[config.mk]
export PLATFORM = asap7
export DESIGN_NAME = neuraedge_pe_driver
export DESIGN_NICKNAME = d
export VERILOG_FILES = /design/src/rtl/neuraedge_pe_driver.sv
export SDC_FILE = /design/constraint.sdc
export NUM_CORES = 1
export LEC_CHECK = 0
export BUFFER_PORTS_ARGS = -buffer_cell BUFx2_ASAP7_75t_R
export CORE_UTILIZATION = 45
export CORNER = BC
export CTS_CLUSTER_SIZE = 28
export DETAILED_ROUTE_END_ITERATION = 10
export PLACE_DENSITY = 0.85
export SKIP_CTS_REPAIR_TIMING = 1
export SYNTH_ARGS = -nofsm -noshare
export SYNTH_HDL_FRONTEND = slang
export SYNTH_SLANG_ARGS = --single-unit
[constraint.sdc]
# times in ps, capacitances in fF
create_clock -name clk -period 230 [get_ports clk]
set_clock_uncertainty 15 [all_clocks]
set_input_delay 23 -clock clk [delete_from_list [all_inputs] [get_ports clk]]
set_output_delay 23 -clock clk [all_outputs]
set_load 5 [all_outputs]
[src/rtl/neuraedge_pe_driver.sv]
// neuraedge_pe_driver
//   Sequences one dot product through an external MAC processing element.
//   A command carries the number of operand pairs; the driver clears the PE,
//   streams the accepted operand pairs into it, waits two cycles for the PE
//   pipeline to settle, captures the PE accumulator and presents it as the
//   result until it is consumed.
//
// Ports
//   clk, rst                      clock (rising edge), synchronous active-high reset
//   cmd_valid/cmd_ready/cmd_len   command handshake, cmd_len = number of pairs
//   op_valid/op_ready/op_data/op_weight
//                                 operand-pair handshake (signed operands)
//   pe_enable, mac_clear, accumulate_en
//                                 PE control, decoded from the state register
//   pe_data, pe_weight, pe_data_valid
//                                 registered operands to the PE
//   pe_accum_in                   PE accumulator value
//   res_valid/res_ready/res_data  result handshake
//   busy                          high whenever the driver is not idle
module neuraedge_pe_driver #(
  parameter int unsigned DATA_WIDTH   = 8,
  parameter int unsigned WEIGHT_WIDTH = 8,
  parameter int unsigned ACCUM_WIDTH  = 32,
  parameter int unsigned LEN_WIDTH    = 16
) (
  input  logic                    clk,
  input  logic                    rst,
  input  logic                    cmd_valid,
  output logic                    cmd_ready,
  input  logic [LEN_WIDTH-1:0]    cmd_len,
  input  logic                    op_valid,
  output logic                    op_ready,
  input  logic [DATA_WIDTH-1:0]   op_data,
  input  logic [WEIGHT_WIDTH-1:0] op_weight,
  output logic                    pe_enable,
  output logic                    mac_clear,
  output logic                    accumulate_en,
  output logic [DATA_WIDTH-1:0]   pe_data,
  output logic [WEIGHT_WIDTH-1:0] pe_weight,
  output logic                    pe_data_valid,
  input  logic [ACCUM_WIDTH-1:0]  pe_accum_in,
  output logic                    res_valid,
  input  logic                    res_ready,
  output logic [ACCUM_WIDTH-1:0]  res_data,
  output logic                    busy
);

  typedef enum logic [2:0] {
    S_IDLE,
    S_CLEAR,
    S_STREAM,
    S_DRAIN,
    S_RESULT
  } state_t;

  localparam logic [LEN_WIDTH-1:0] LEN_ONE = LEN_WIDTH'(1);

  state_t               state;
  logic [LEN_WIDTH-1:0] remaining;
  logic                 drain_second;

  // Handshake-facing controls depend on the state register only, so the
  // driver never forms a combinational path from an input to a ready.
  always_comb begin
    cmd_ready     = 1'b0;
    op_ready      = 1'b0;
    mac_clear     = 1'b0;
    pe_enable     = 1'b0;
    accumulate_en = 1'b0;
    res_valid     = 1'b0;
    busy          = 1'b1;
    case (state)
      S_IDLE: begin
        cmd_ready = 1'b1;
        busy      = 1'b0;
      end
      S_CLEAR: begin
        mac_clear = 1'b1;
        pe_enable = 1'b1;
      end
      S_STREAM: begin
        op_ready      = 1'b1;
        pe_enable     = 1'b1;
        accumulate_en = 1'b1;
      end
      S_DRAIN: begin
        pe_enable     = 1'b1;
        accumulate_en = 1'b1;
      end
      S_RESULT: begin
        res_valid = 1'b1;
      end
      default: begin
        busy = 1'b1;
      end
    endcase
  end

  always_ff @(posedge clk) begin
    if (rst) begin
      state         <= S_IDLE;
      remaining     <= '0;
      drain_second  <= 1'b0;
      pe_data       <= '0;
      pe_weight     <= '0;
      pe_data_valid <= 1'b0;
      res_data      <= '0;
    end else begin
      // pe_data_valid is a one-cycle pulse per accepted pair; pe_data and
      // pe_weight simply hold between pairs.
      pe_data_valid <= 1'b0;
      case (state)
        S_IDLE: begin
          if (cmd_valid) begin
            remaining <= cmd_len;
            state     <= S_CLEAR;
          end
        end
        S_CLEAR: begin
          drain_second <= 1'b0;
          state        <= (remaining != '0) ? S_STREAM : S_DRAIN;
        end
        S_STREAM: begin
          if (op_valid) begin
            pe_data       <= op_data;
            pe_weight     <= op_weight;
            pe_data_valid <= 1'b1;
            remaining     <= remaining - LEN_ONE;
            if (remaining == LEN_ONE) begin
              state <= S_DRAIN;
            end
          end
        end
        S_DRAIN: begin
          // First drain cycle lets the PE absorb the last operand; the
          // accumulator is final during the second.
          if (drain_second) begin
            res_data     <= pe_accum_in;
            drain_second <= 1'b0;
            state        <= S_RESULT;
          end else begin
            drain_second <= 1'b1;
          end
        end
        S_RESULT: begin
          if (res_ready) begin
            state <= S_IDLE;
          end
        end
        default: begin
          state <= S_IDLE;
        end
      endcase
    end
  end

endmodule

==> results of run 1 <==
==> layer usage <==
layer | wire [um] | share of wire [%] | global-route usage (%)
M3 | 624 | 50 | 17.2
M7 | 0 | 0 | 0
M4 | 152 | 12 | 3.25
M5 | 53 | 4.3 | 3.06
M6 | 0 | 0 | 0
M2 | 417 | 33 | 18.7
==> layout make-up <==
class                      count  area, um^2
fill                         482        33.5
multi-input combinational    219        22.6
sequential                    69        20.1
timing repair buffer         254        18.9
inverter                      69        3.06
tap                           74        2.16
clock buffer                  12        1.56
clock inverter                 4       0.598
==> worst max-delay path: stages, from the launching register on <==
cell and delay, ps:
DFFHQNx1 46, AND2x4 25, NAND2x2 13, INVx3 17, NAND2x1 47, OA211x2 31
BUFx2 14
==> cell usage in the layout, fill, tap and decap left out, types with 2 or more instances in the layout <==
| cell | synthesis | final |
|---|---|---|
| OAI21x1 | 4 | 4 |
| AND5x1 | 2 | 2 |
| AOI21x1 | 7 | 7 |
| BUFx12 | 0 | 2 |
| OR3x1 | 8 | 8 |
| INVx5 | 0 | 2 |
| AO32x1 | 5 | 5 |
| BUFx6f | 3 | 3 |
| BUFx2 | 15 | 251 |
| OA211x2 | 54 | 54 |
| INVx1 | 68 | 67 |
| AO21x1 | 34 | 34 |
| AND2x4 | 3 | 3 |
| NOR2x1 | 2 | 2 |
| AND3x1 | 14 | 14 |
| DFFHQNx1 | 69 | 69 |
| OA21x2 | 6 | 6 |
| OR4x1 | 6 | 5 |
| AND4x1 | 5 | 5 |
| AND2x2 | 13 | 13 |
| INVx3 | 1 | 2 |
| NAND2x1 | 42 | 42 |
| BUFx3 | 5 | 9 |
| AND4x2 | 5 | 5 |
==> logic make-up (layout without fill, tap and decap cells) <==
family	count (synthesis)	count (layout)
compound gates	114	114
simple gates	105	105
buf+inv	95	339
flops	69	69
==> synthesized netlist by cell type <==
library cell / count / share of area, %
BUFx6f: 3 / 0.91
NAND3x1: 1 / 0.33
AND3x4: 1 / 0.42
AND2x2: 13 / 2.4
OA21x2: 6 / 1.3
AOI21x1: 7 / 1.7
BUFx4f: 3 / 0.73
AO32x1: 5 / 1.2
NAND2x1: 42 / 7.6
BUFx2: 15 / 2.3
OR2x2: 1 / 0.18
DFFHQNx1: 69 / 42
AND3x1: 14 / 2.5
AND2x4: 3 / 0.91
AOI211x1: 1 / 0.36
OAI21x1: 4 / 0.97
AND5x2: 1 / 0.61
AOI221x1: 1 / 0.42
AND5x1: 2 / 0.49
INVx3: 1 / 0.15
NAND2x2: 1 / 0.30
AND4x2: 5 / 1.2
INVx1: 68 / 6.2
OR3x1: 8 / 1.5
AO22x1: 1 / 0.27
AND4x1: 5 / 1.1
NOR2x1: 2 / 0.36
BUFx3: 5 / 0.91
OA211x2: 54 / 13
AO21x1: 34 / 6.2
OR4x1: 6 / 1.3
OAI22x1: 1 / 0.30
==> flip-flops by register name, indices dropped and copies added, names as in the netlist <==
name,cells
pe_data_valid,1
state,3
pe_data,8
res_data,32
drain_second,1
pe_weight,8
remaining,16
==> report_power, final <==
group          internal (mW)  leakage (nW)  switching (mW)
logic                  0.263          32.1           0.280
clock network          0.183          1.61           0.185
registers              0.520          11.3          0.0331
total                  0.966          45.0           0.498
==> metrics by stage <==
step	hold slack, ps	cell area [um^2]	total power [mW]
5_1_grt	-24.8	69.0	1.50
3_3_place_gp	27.2	58.1	1.06
2_1_floorplan	16.3	48.1	0.980
6_report	-20.7	69.0	1.46
4_1_cts	-26.0	60.3	1.42
3_5_place_dp	27.0	58.1	1.06
==> worst paths after layout <==
| kind | slack [ps] | start | endpoint |
|---|---|---|---|
| max | 6 | state[2]$_SDFFE_PP0P_ | pe_data[0]$_SDFFE_PP0P_ |
| min | -21 | pe_accum_in[1] | res_data[1]$_SDFFE_PP0P_ |
| max reg2reg | 6 | state[2]$_SDFFE_PP0P_ | pe_data[0]$_SDFFE_PP0P_ |
| min reg2reg | 36 | remaining[9]$_SDFFE_PP0P_ | remaining[9]$_SDFFE_PP0P_ |
==> summary.md, run 1 <==
| Metric | Value |
|---|---|
| Status | `finished with violations` |
| Failing checks | `negative hold slack` |
| DRC viols | `0` |
| Unrepaired setup endpoints after global routing | `no` |
| Dpl cells | `566` |
| Combinational family with the most area after synthesis | `compound AO/OA/AOI/OAI gates` |
| F_max | `4460 MHz` |
| Vias in the first global route | `3,808` |
| Setup TNS | `0 ps` |
| Post-synthesis xor/xnor area fraction | `0%` |
| Routed len/inst | `1.78 um` |
| Cells after synthesis | `383` |
| GPL Wtd Cong | `0.537` |
| Worst Setup End Kind | `flip-flop` |
| Worst EP required | `255 ps` |
| Worst Path Arrival | `250 ps` |
| Initial DRC Count | `87` |
| Post-synthesis compound-gate area fraction | `between 20% and 30%` |
| CORE AREA | `a little over 100 um^2` |
| Die H | `12.3 um` |
| Seq cells post-synth | `69` |
| Total GRT Usage | `8.63%` |
| Slew @ Worst Pin | `83.7 ps` |
| Nets | `691` |
| Reg2reg path depth | `6` |
| Vias | `4,427` |
| Post-synthesis cell area | `48.1 um^2` |
| Initial Util | `46.9%` |
| Port bufs | `around 120` |
| Max-Cap Viols | `0` |
| Lkg Pwr | `45.0 nW` |
| Finished Layout Cells | `approximately 700` |
| Sequential-to-total area share from yosys stat | `roughly two fifths` |
| Max-slew headroom | `73.8%` |
| Maximum fanout along the worst path | `19` |
| Area Growth Syn to Fin | `43.5%` |
| Max Slew Vio Count | `0` |
| # diodes | `0` |
| H-tree depth | `3` |
| Core Util, Final | `67.3%` |
| Boundary pin count | `125` |
| Share of cells above drive strength 1 | `57.1%` |
| Simple-gate share of the synthesized area | `21.2%` |
| Total CTS buffers | `9` |
| CP Launch Type | `flip-flop` |
| Clock slew seen by the registers of the worst setup and hold paths | `28 ps` |
| Die width | `12.3 um` |
| DRT Pass-1 Iters | `3` |
| Clock root buffer | `BUFx2` |
| Post-synth cell types | `32` |
| Dpl ws | `4.63 ps` |
| Post-synthesis average cell area | `approximately 0.13 um^2` |
| Die area | `152 um^2` |
| TritonCTS clock tree | `done` |
| Std cell rows | `37` |
| Clock sink total | `69` |
| VDD IR max | `7.36 mV` |
| Hold violation count in the final report | `20` |
| DP Wirelength | `821 um` |
| Worst Setup Path Type | `flip-flop to flip-flop` |
| Post-route ant nets | `0` |
| Post-Syn Nets | `452` |
| Synthesized-area fraction occupied by adder cells | `0%` |
| Total global routing overflow | `0` |
| Final period utilization | `slightly below 100%` |
| Crit path time final | `224 ps` |
| Drt total wl | `1.25 mm` |
| First-pass GRT wire length | `between 1.5 and 2 mm` |
| Final hold slack | `-20.7 ps` |
| Final setup fails | `0` |
| Synthesis warning total | `1` |
| Vias per cell | `6.32` |
| Hold Path Cell Cnt | `2` |
| HP Class | `input pin to flip-flop` |
| Pin count of the biggest net entering global routing | `46` |
| Clock latency on the worst-skew pair | `48 ps` |
| Power density over the cells | `21,200 nW/um^2` |
| Post-route setup slack | `5.59 ps` |
| CTS Buffer Depth | `2` |
No activity file was read; power rests on OpenSTA's default activity.
==> run 2: changes to the inputs <==
CAP_MARGIN = 20   (was default)
PLACE_DENSITY = 0.69   (was 0.85)
SLEW_MARGIN = 15   (was default)
==> run 2 against run 1 <==
  * The run still ends with negative hold slack unresolved
  * Design area fell by 1.8%
  * Maximum frequency rose by 1.6%
  * Sequential power barely moved
  * Count of clock-buffer cells in the layout rose by 2
  * Non-clock buffer count fell by 3
  * Power fell by 7.9%
  * Die area did not move
  * Critical path depth did not move
  * Combinational power fell by 0.7%
  * Worst setup slack improved by 3.5 ps
  * Sequential cell count did not move
  * Largest cell class unchanged
  * Largest power group unchanged
==> summary.md, run 2 (synthesized netlist as in run 1, its figures left out) <==
| Metric | Value |
|---|---|
| Status | `finished with violations` |
| Failing checks | `negative hold slack` |
| Biggest regs | `res_data: 32 flops, remaining: 16 flops` |
| Std cell rows | `37` |
| Routed len/inst | `1.70 um` |
| Die H | `between 10 and 15 um` |
| CTS Buffer Depth | `2` |
| HP Class | `input pin to flip-flop` |
| F_max | `4530 MHz` |
| Final setup fails | `0` |
| Final hold slack | `-6.15 ps` |
| CP Launch Type | `flip-flop` |
| DRC viols | `0` |
| TritonCTS clock tree | `done` |
| Largest register by flop count | `res_data` |
| Max Slew Vio Count | `0` |
| H-tree depth | `3` |
| Total global routing overflow | `0` |
| Unrepaired setup endpoints after global routing | `no` |
| Clock sink total | `between 60 and 70` |
| Initial DRC Count | `126` |
| DRT Pass-1 Iters | `3` |
| Die width | `12.3 um` |
| DP Wirelength | `about 800 um` |
| # diodes | `0` |
| Commonest non-fill, non-tap cells in the layout | `BUFx2 (254), DFFHQNx1 (69), INVx1 (68)` |
| CP Cell Sequence | `INVx1 > NAND2x2 > INVx3 > NAND2x1 > OR4x1 > AND3x1` |
| Fin area | `67.7 um^2` |
| Worst stage delay on the critical path | `48 ps` |
| CORE AREA | `102 um^2` |
| Hold violation count in the final report | `3` |
| Nets | `688` |
| Vias per cell | `6.17` |
| Setup TNS | `0 ps` |
| Post-placement cell area | `approximately 58 um^2` |
| Power density over the cells | `19,900 nW/um^2` |
| Vias in the first global route | `3,559` |
| Die area | `152 um^2` |
| Critical path's slowest cell | `DFFHQNx1` |
| Leading cell type in the layout, fill and taps excluded | `BUFx2` |
| Maximum fanout along the worst path | `17` |
| GPL Wtd Cong | `0.509` |
| Flop-to-flop setup slack | `9 ps` |
| Clock latency on the worst-skew pair | `45 ps` |
| Crit path time final | `221 ps` |
| Total GRT Usage | `around 8.3%` |
| FILL cells | `between 500 and 600` |
| Worst Path Arrival | `244 ps` |
| Initial Util | `46.9%` |
| Vias | `4,301` |
| Clock root buffer | `BUFx2` |
| Post-route ant nets | `0` |
| Final period utilization | `roughly 96%` |
| Port bufs | `~120` |
| Total CTS buffers | `9` |
| Worst Setup Path Type | `flip-flop to flip-flop` |
| Top Family by Delay on Critical Path | `simple AND/OR/NAND/NOR gates` |
| Drt total wl | `1.19 mm` |
| Slew @ Worst Pin | `85.5 ps` |
| Max FFs per register | `32` |
| Share of cells above drive strength 1 | `56.7%` |
| Buf/Inv on CP | `2` |
| Clock slew seen by the registers of the worst setup and hold paths | `roughly 24 ps` |
| First-pass GRT wire length | `1.63 mm` |
| Boundary pin count | `125` |
| VDD IR max | `5.95 mV` |
| Max-slew headroom | `73.3%` |
| Worst EP required | `253 ps` |
| Max-Cap Viols | `0` |
| Worst Setup End Kind | `flip-flop` |
| Pin count of the biggest net entering global routing | `51` |
| Area Growth Syn to Fin | `40.9%` |
| Lkg Pwr | `43.1 nW` |
-- run 2: cell count changes in the layout (fill, tap and decap cells not counted), sizes merged --
cell,delta
INV,-2
BUF,-1
CKINVDC,-1
-- run 2: metal layers --
layer	vias up	global-route usage, %	wire, um
M1	1776	-	-
M3	257	15.1	580
M5	0	4.02	58
M2	2198	19.0	441
M4	70	2.75	106
M6	0	0	0
M7	-	0	0
-- run 2: worst min-delay path: cells and delay by family --
family | cells | cell delay, ps
compound gates | 2 | 34
buf+inv | 1 | 10
-- run 2: through the flow --
step                hold slack (ps)  power, mW  cells  utilization (%)  worst slack [ps]
global route                  -9.93       1.39    697             66.1              2.43
detailed placement             27.6       1.06    565             56.5              12.5
CTS                           -23.6       1.31    580             57.8              11.1
global placement               27.0       1.06    565             56.5              13.8
finish                        -6.15       1.35    697             66.1              9.10
floorplan                      16.3      0.980    383                -              33.0
-- run 2: layout make-up --
| class | count | area [um^2] | area share [%] |
|---|---|---|---|
| multi-input combinational | 219 | 22.6 | 33.4 |
| timing repair buffer | 251 | 18.6 | 27.4 |
| clock buffer | 14 | 1.18 | 1.74 |
| inverter | 69 | 3.05 | 4.50 |
| sequential | 69 | 20.1 | 29.7 |
| clock inverter | 1 | 0.0729 | 0.108 |
| tap | 74 | 2.16 | 3.19 |
-- run 2: worst paths after layout --
| kind | start | to | depth (start not counted) |
|---|---|---|---|
| setup / recovery | state[1]$_SDFFE_PP0P_ | remaining[7]$_SDFFE_PP0P_ | 6 |
| hold / removal | cmd_len[12] | remaining[12]$_SDFFE_PP0P_ | 3 |
| setup reg to reg | state[1]$_SDFFE_PP0P_ | remaining[7]$_SDFFE_PP0P_ | 6 |
| hold reg to reg | remaining[4]$_SDFFE_PP0P_ | remaining[4]$_SDFFE_PP0P_ | 2 |
-- run 2: power breakdown --
group / internal [mW] / total (mW) / switching [mW]
clock: 0.105 / 0.258 / 0.152
combinational: 0.263 / 0.539 / 0.276
sequential: 0.519 / 0.551 / 0.0321
==> run 3: changes to the inputs <==
PLACE_DENSITY = 0.83   (was 0.69)
SETUP_SLACK_MARGIN = 20.0   (was default)
==> run 3 against run 2 <==
  * The flow still finishes with violations (negative hold slack)
  * Final cell count increased by 3.0%
  * Power increased by 13%
  * Design area increased by 4.5%
  * Sequential cell count unchanged
  * Count of clock-buffer cells in the layout decreased by 2
  * Largest cell class unchanged
==> summary.md, run 3 (synthesized netlist as in run 1, its figures left out) <==
| Metric | Value |
|---|---|
| Status | `finished with violations` |
| Failing checks | `negative hold slack` |
| Routed len/inst | `between 1.5 and 2 um` |
| Area Growth Syn to Fin | `47.2%` |
| Power density over the cells | `21,500 nW/um^2` |
| Leading cell type in the layout, fill and taps excluded | `BUFx2` |
| Clock root buffer | `BUFx2` |
| F_max | `around 4700 MHz` |
| Slew @ Worst Pin | `just under 60 ps` |
| TritonCTS clock tree | `done` |
| Total global routing overflow | `0` |
| M4 WL post-DR | `139 um` |
| Crit path time final | `212 ps` |
| Total GRT Usage | `~8.3%` |
| DP Wirelength | `812 um` |
| Largest register by flop count | `res_data` |
| Worst Path Arrival | `174 ps` |
| Nets | `between 700 and 800` |
| Pin count of the biggest net entering global routing | `43` |
| Dpl cells | `568` |
| Final setup fails | `0` |
| GPL Wtd Cong | `0.520` |
| CORE AREA | `102 um^2` |
| Hold violation count in the final report | `7` |
| Worst EP required | `192 ps` |
| Reg2reg path depth | `6` |
| H-tree depth | `3` |
| Total CTS buffers | `9` |
| Hold Path Cell Cnt | `3` |
| Clock sink total | `69` |
| Final period utilization | `92.3%` |
| Clock slew seen by the registers of the worst setup and hold paths | `just under 30 ps` |
| Vias per cell | `~6.2` |
| M3 Wirelength | `approximately 620 um` |
| Vias | `about 4.5k` |
| Maximum fanout along the worst path | `7` |
| Share of cells above drive strength 1 | `between 50% and 60%` |
| Std cell rows | `37` |
| Worst Setup End Kind | `output pin` |
| Boundary pin count | `~130` |
| Flop-to-flop setup slack | `~23 ps` |
| Max FFs per register | `32` |
| Vias in the first global route | `3,729` |
| Final hold slack | `-16.9 ps` |
| Post-route ant nets | `0` |
| Finished Layout Cells | `718` |
| # diodes | `0` |
| Worst R2R End | `remaining[12]$_SDFFE_PP0P_` |
| Hold path startpoint | `cmd_len[8]` |
| Clock latency on the worst-skew pair | `~48 ps` |
| Max-Cap Viols | `0` |
| Hold-critical path endpoint | `remaining[8]$_SDFFE_PP0P_` |
| Setup TNS | `0 ps` |
| Dpl ws | `5.23 ps` |
| M2 wire length | `448 um` |
| Max Slew Vio Count | `0` |
| Port bufs | `124` |
| Initial Util | `46.9%` |
| Die H | `12.3 um` |
| DRC viols | `0` |
| Die area | `roughly 150 um^2` |
| Lkg Pwr | `46.8 nW` |
| VDD IR max | `9.17 mV` |
| Max-slew headroom | `81.7%` |
| First-pass GRT wire length | `between 1.5 and 2 mm` |
| CTS Buffer Depth | `2` |
| CP Launch Type | `flip-flop` |
| Worst R2R Start | `state[1]$_SDFFE_PP0P_` |
| HP Class | `input pin to flip-flop` |
| Initial DRC Count | `111` |
| DRT Pass-1 Iters | `4` |
| Power consumption | `1.52 mW` |
| Drt total wl | `1.27 mm` |
| Worst Setup Path Type | `flip-flop to output pin` |
| Biggest regs | `res_data: 32 flops, remaining: 16 flops` |
| Post-route setup slack | `17.8 ps` |
| Commonest non-fill, non-tap cells in the layout | `BUFx2 (249), DFFHQNx1 (68), INVx1 (67)` |
| Unrepaired setup endpoints after global routing | `yes` |
| Die width | `12.3 um` |
[run 3: stage by stage]
stage	cell area, um^2	utilization [%]
5_1_grt	70.8	69.0
6_report	70.8	69.0
4_1_cts	60.2	58.8
3_3_place_gp	58.3	56.9
3_5_place_dp	58.3	56.9
2_1_floorplan	48.1	-
[run 3: layout make-up]
cell class                 count  area (um^2)
clock inverter                 4        0.408
tap                           74         2.16
fill                         465         31.7
clock buffer                  12         1.56
timing repair buffer         270         20.5
multi-input combinational    220         22.9
inverter                      69         3.09
sequential                    69         20.1
[run 3: worst max-delay path by stage]
stage,start,endpoint,cells after the start
finish,state[2]$_SDFFE_PP0P_,op_ready,5
global route,state[2]$_SDFFE_PP0P_,op_ready,5
CTS,state[2]$_SDFFE_PP0P_,op_ready,5
detailed placement,state[2]$_SDFFE_PP0P_,remaining[7]$_SDFFE_PP0P_,6
global placement,state[2]$_SDFFE_PP0P_,remaining[7]$_SDFFE_PP0P_,6
floorplan,remaining[3]$_SDFFE_PP0P_,remaining[13]$_SDFFE_PP0P_,5
[run 3: power breakdown]
| part | internal [mW] | leakage, nW | switching (mW) |
|---|---|---|---|
| combinational | 0.307 | 33.8 | 0.295 |
| sequential | 0.520 | 11.4 | 0.0326 |
| clock | 0.184 | 1.63 | 0.185 |
[run 3: per-layer routing]
| metal | share of wire, % | vias up | GRT usage, % |
|---|---|---|---|
| M5 | 4.5 | 0 | 3.14 |
| M6 | 0 | 0 | 0 |
| M3 | 49 | 297 | 16.0 |
| M2 | 35 | 2299 | 18.3 |
| M1 | - | 1818 | - |
| M4 | 11 | 62 | 3.41 |
| M7 | 0 | - | 0 |
[run 3: worst max-delay path: stages, from the launching register on]
cell and delay, ps:
DFFHQNx2 50, AND2x4 21, NAND2x2 14, INVx5 9, BUFx12f 15, BUFx6f 14
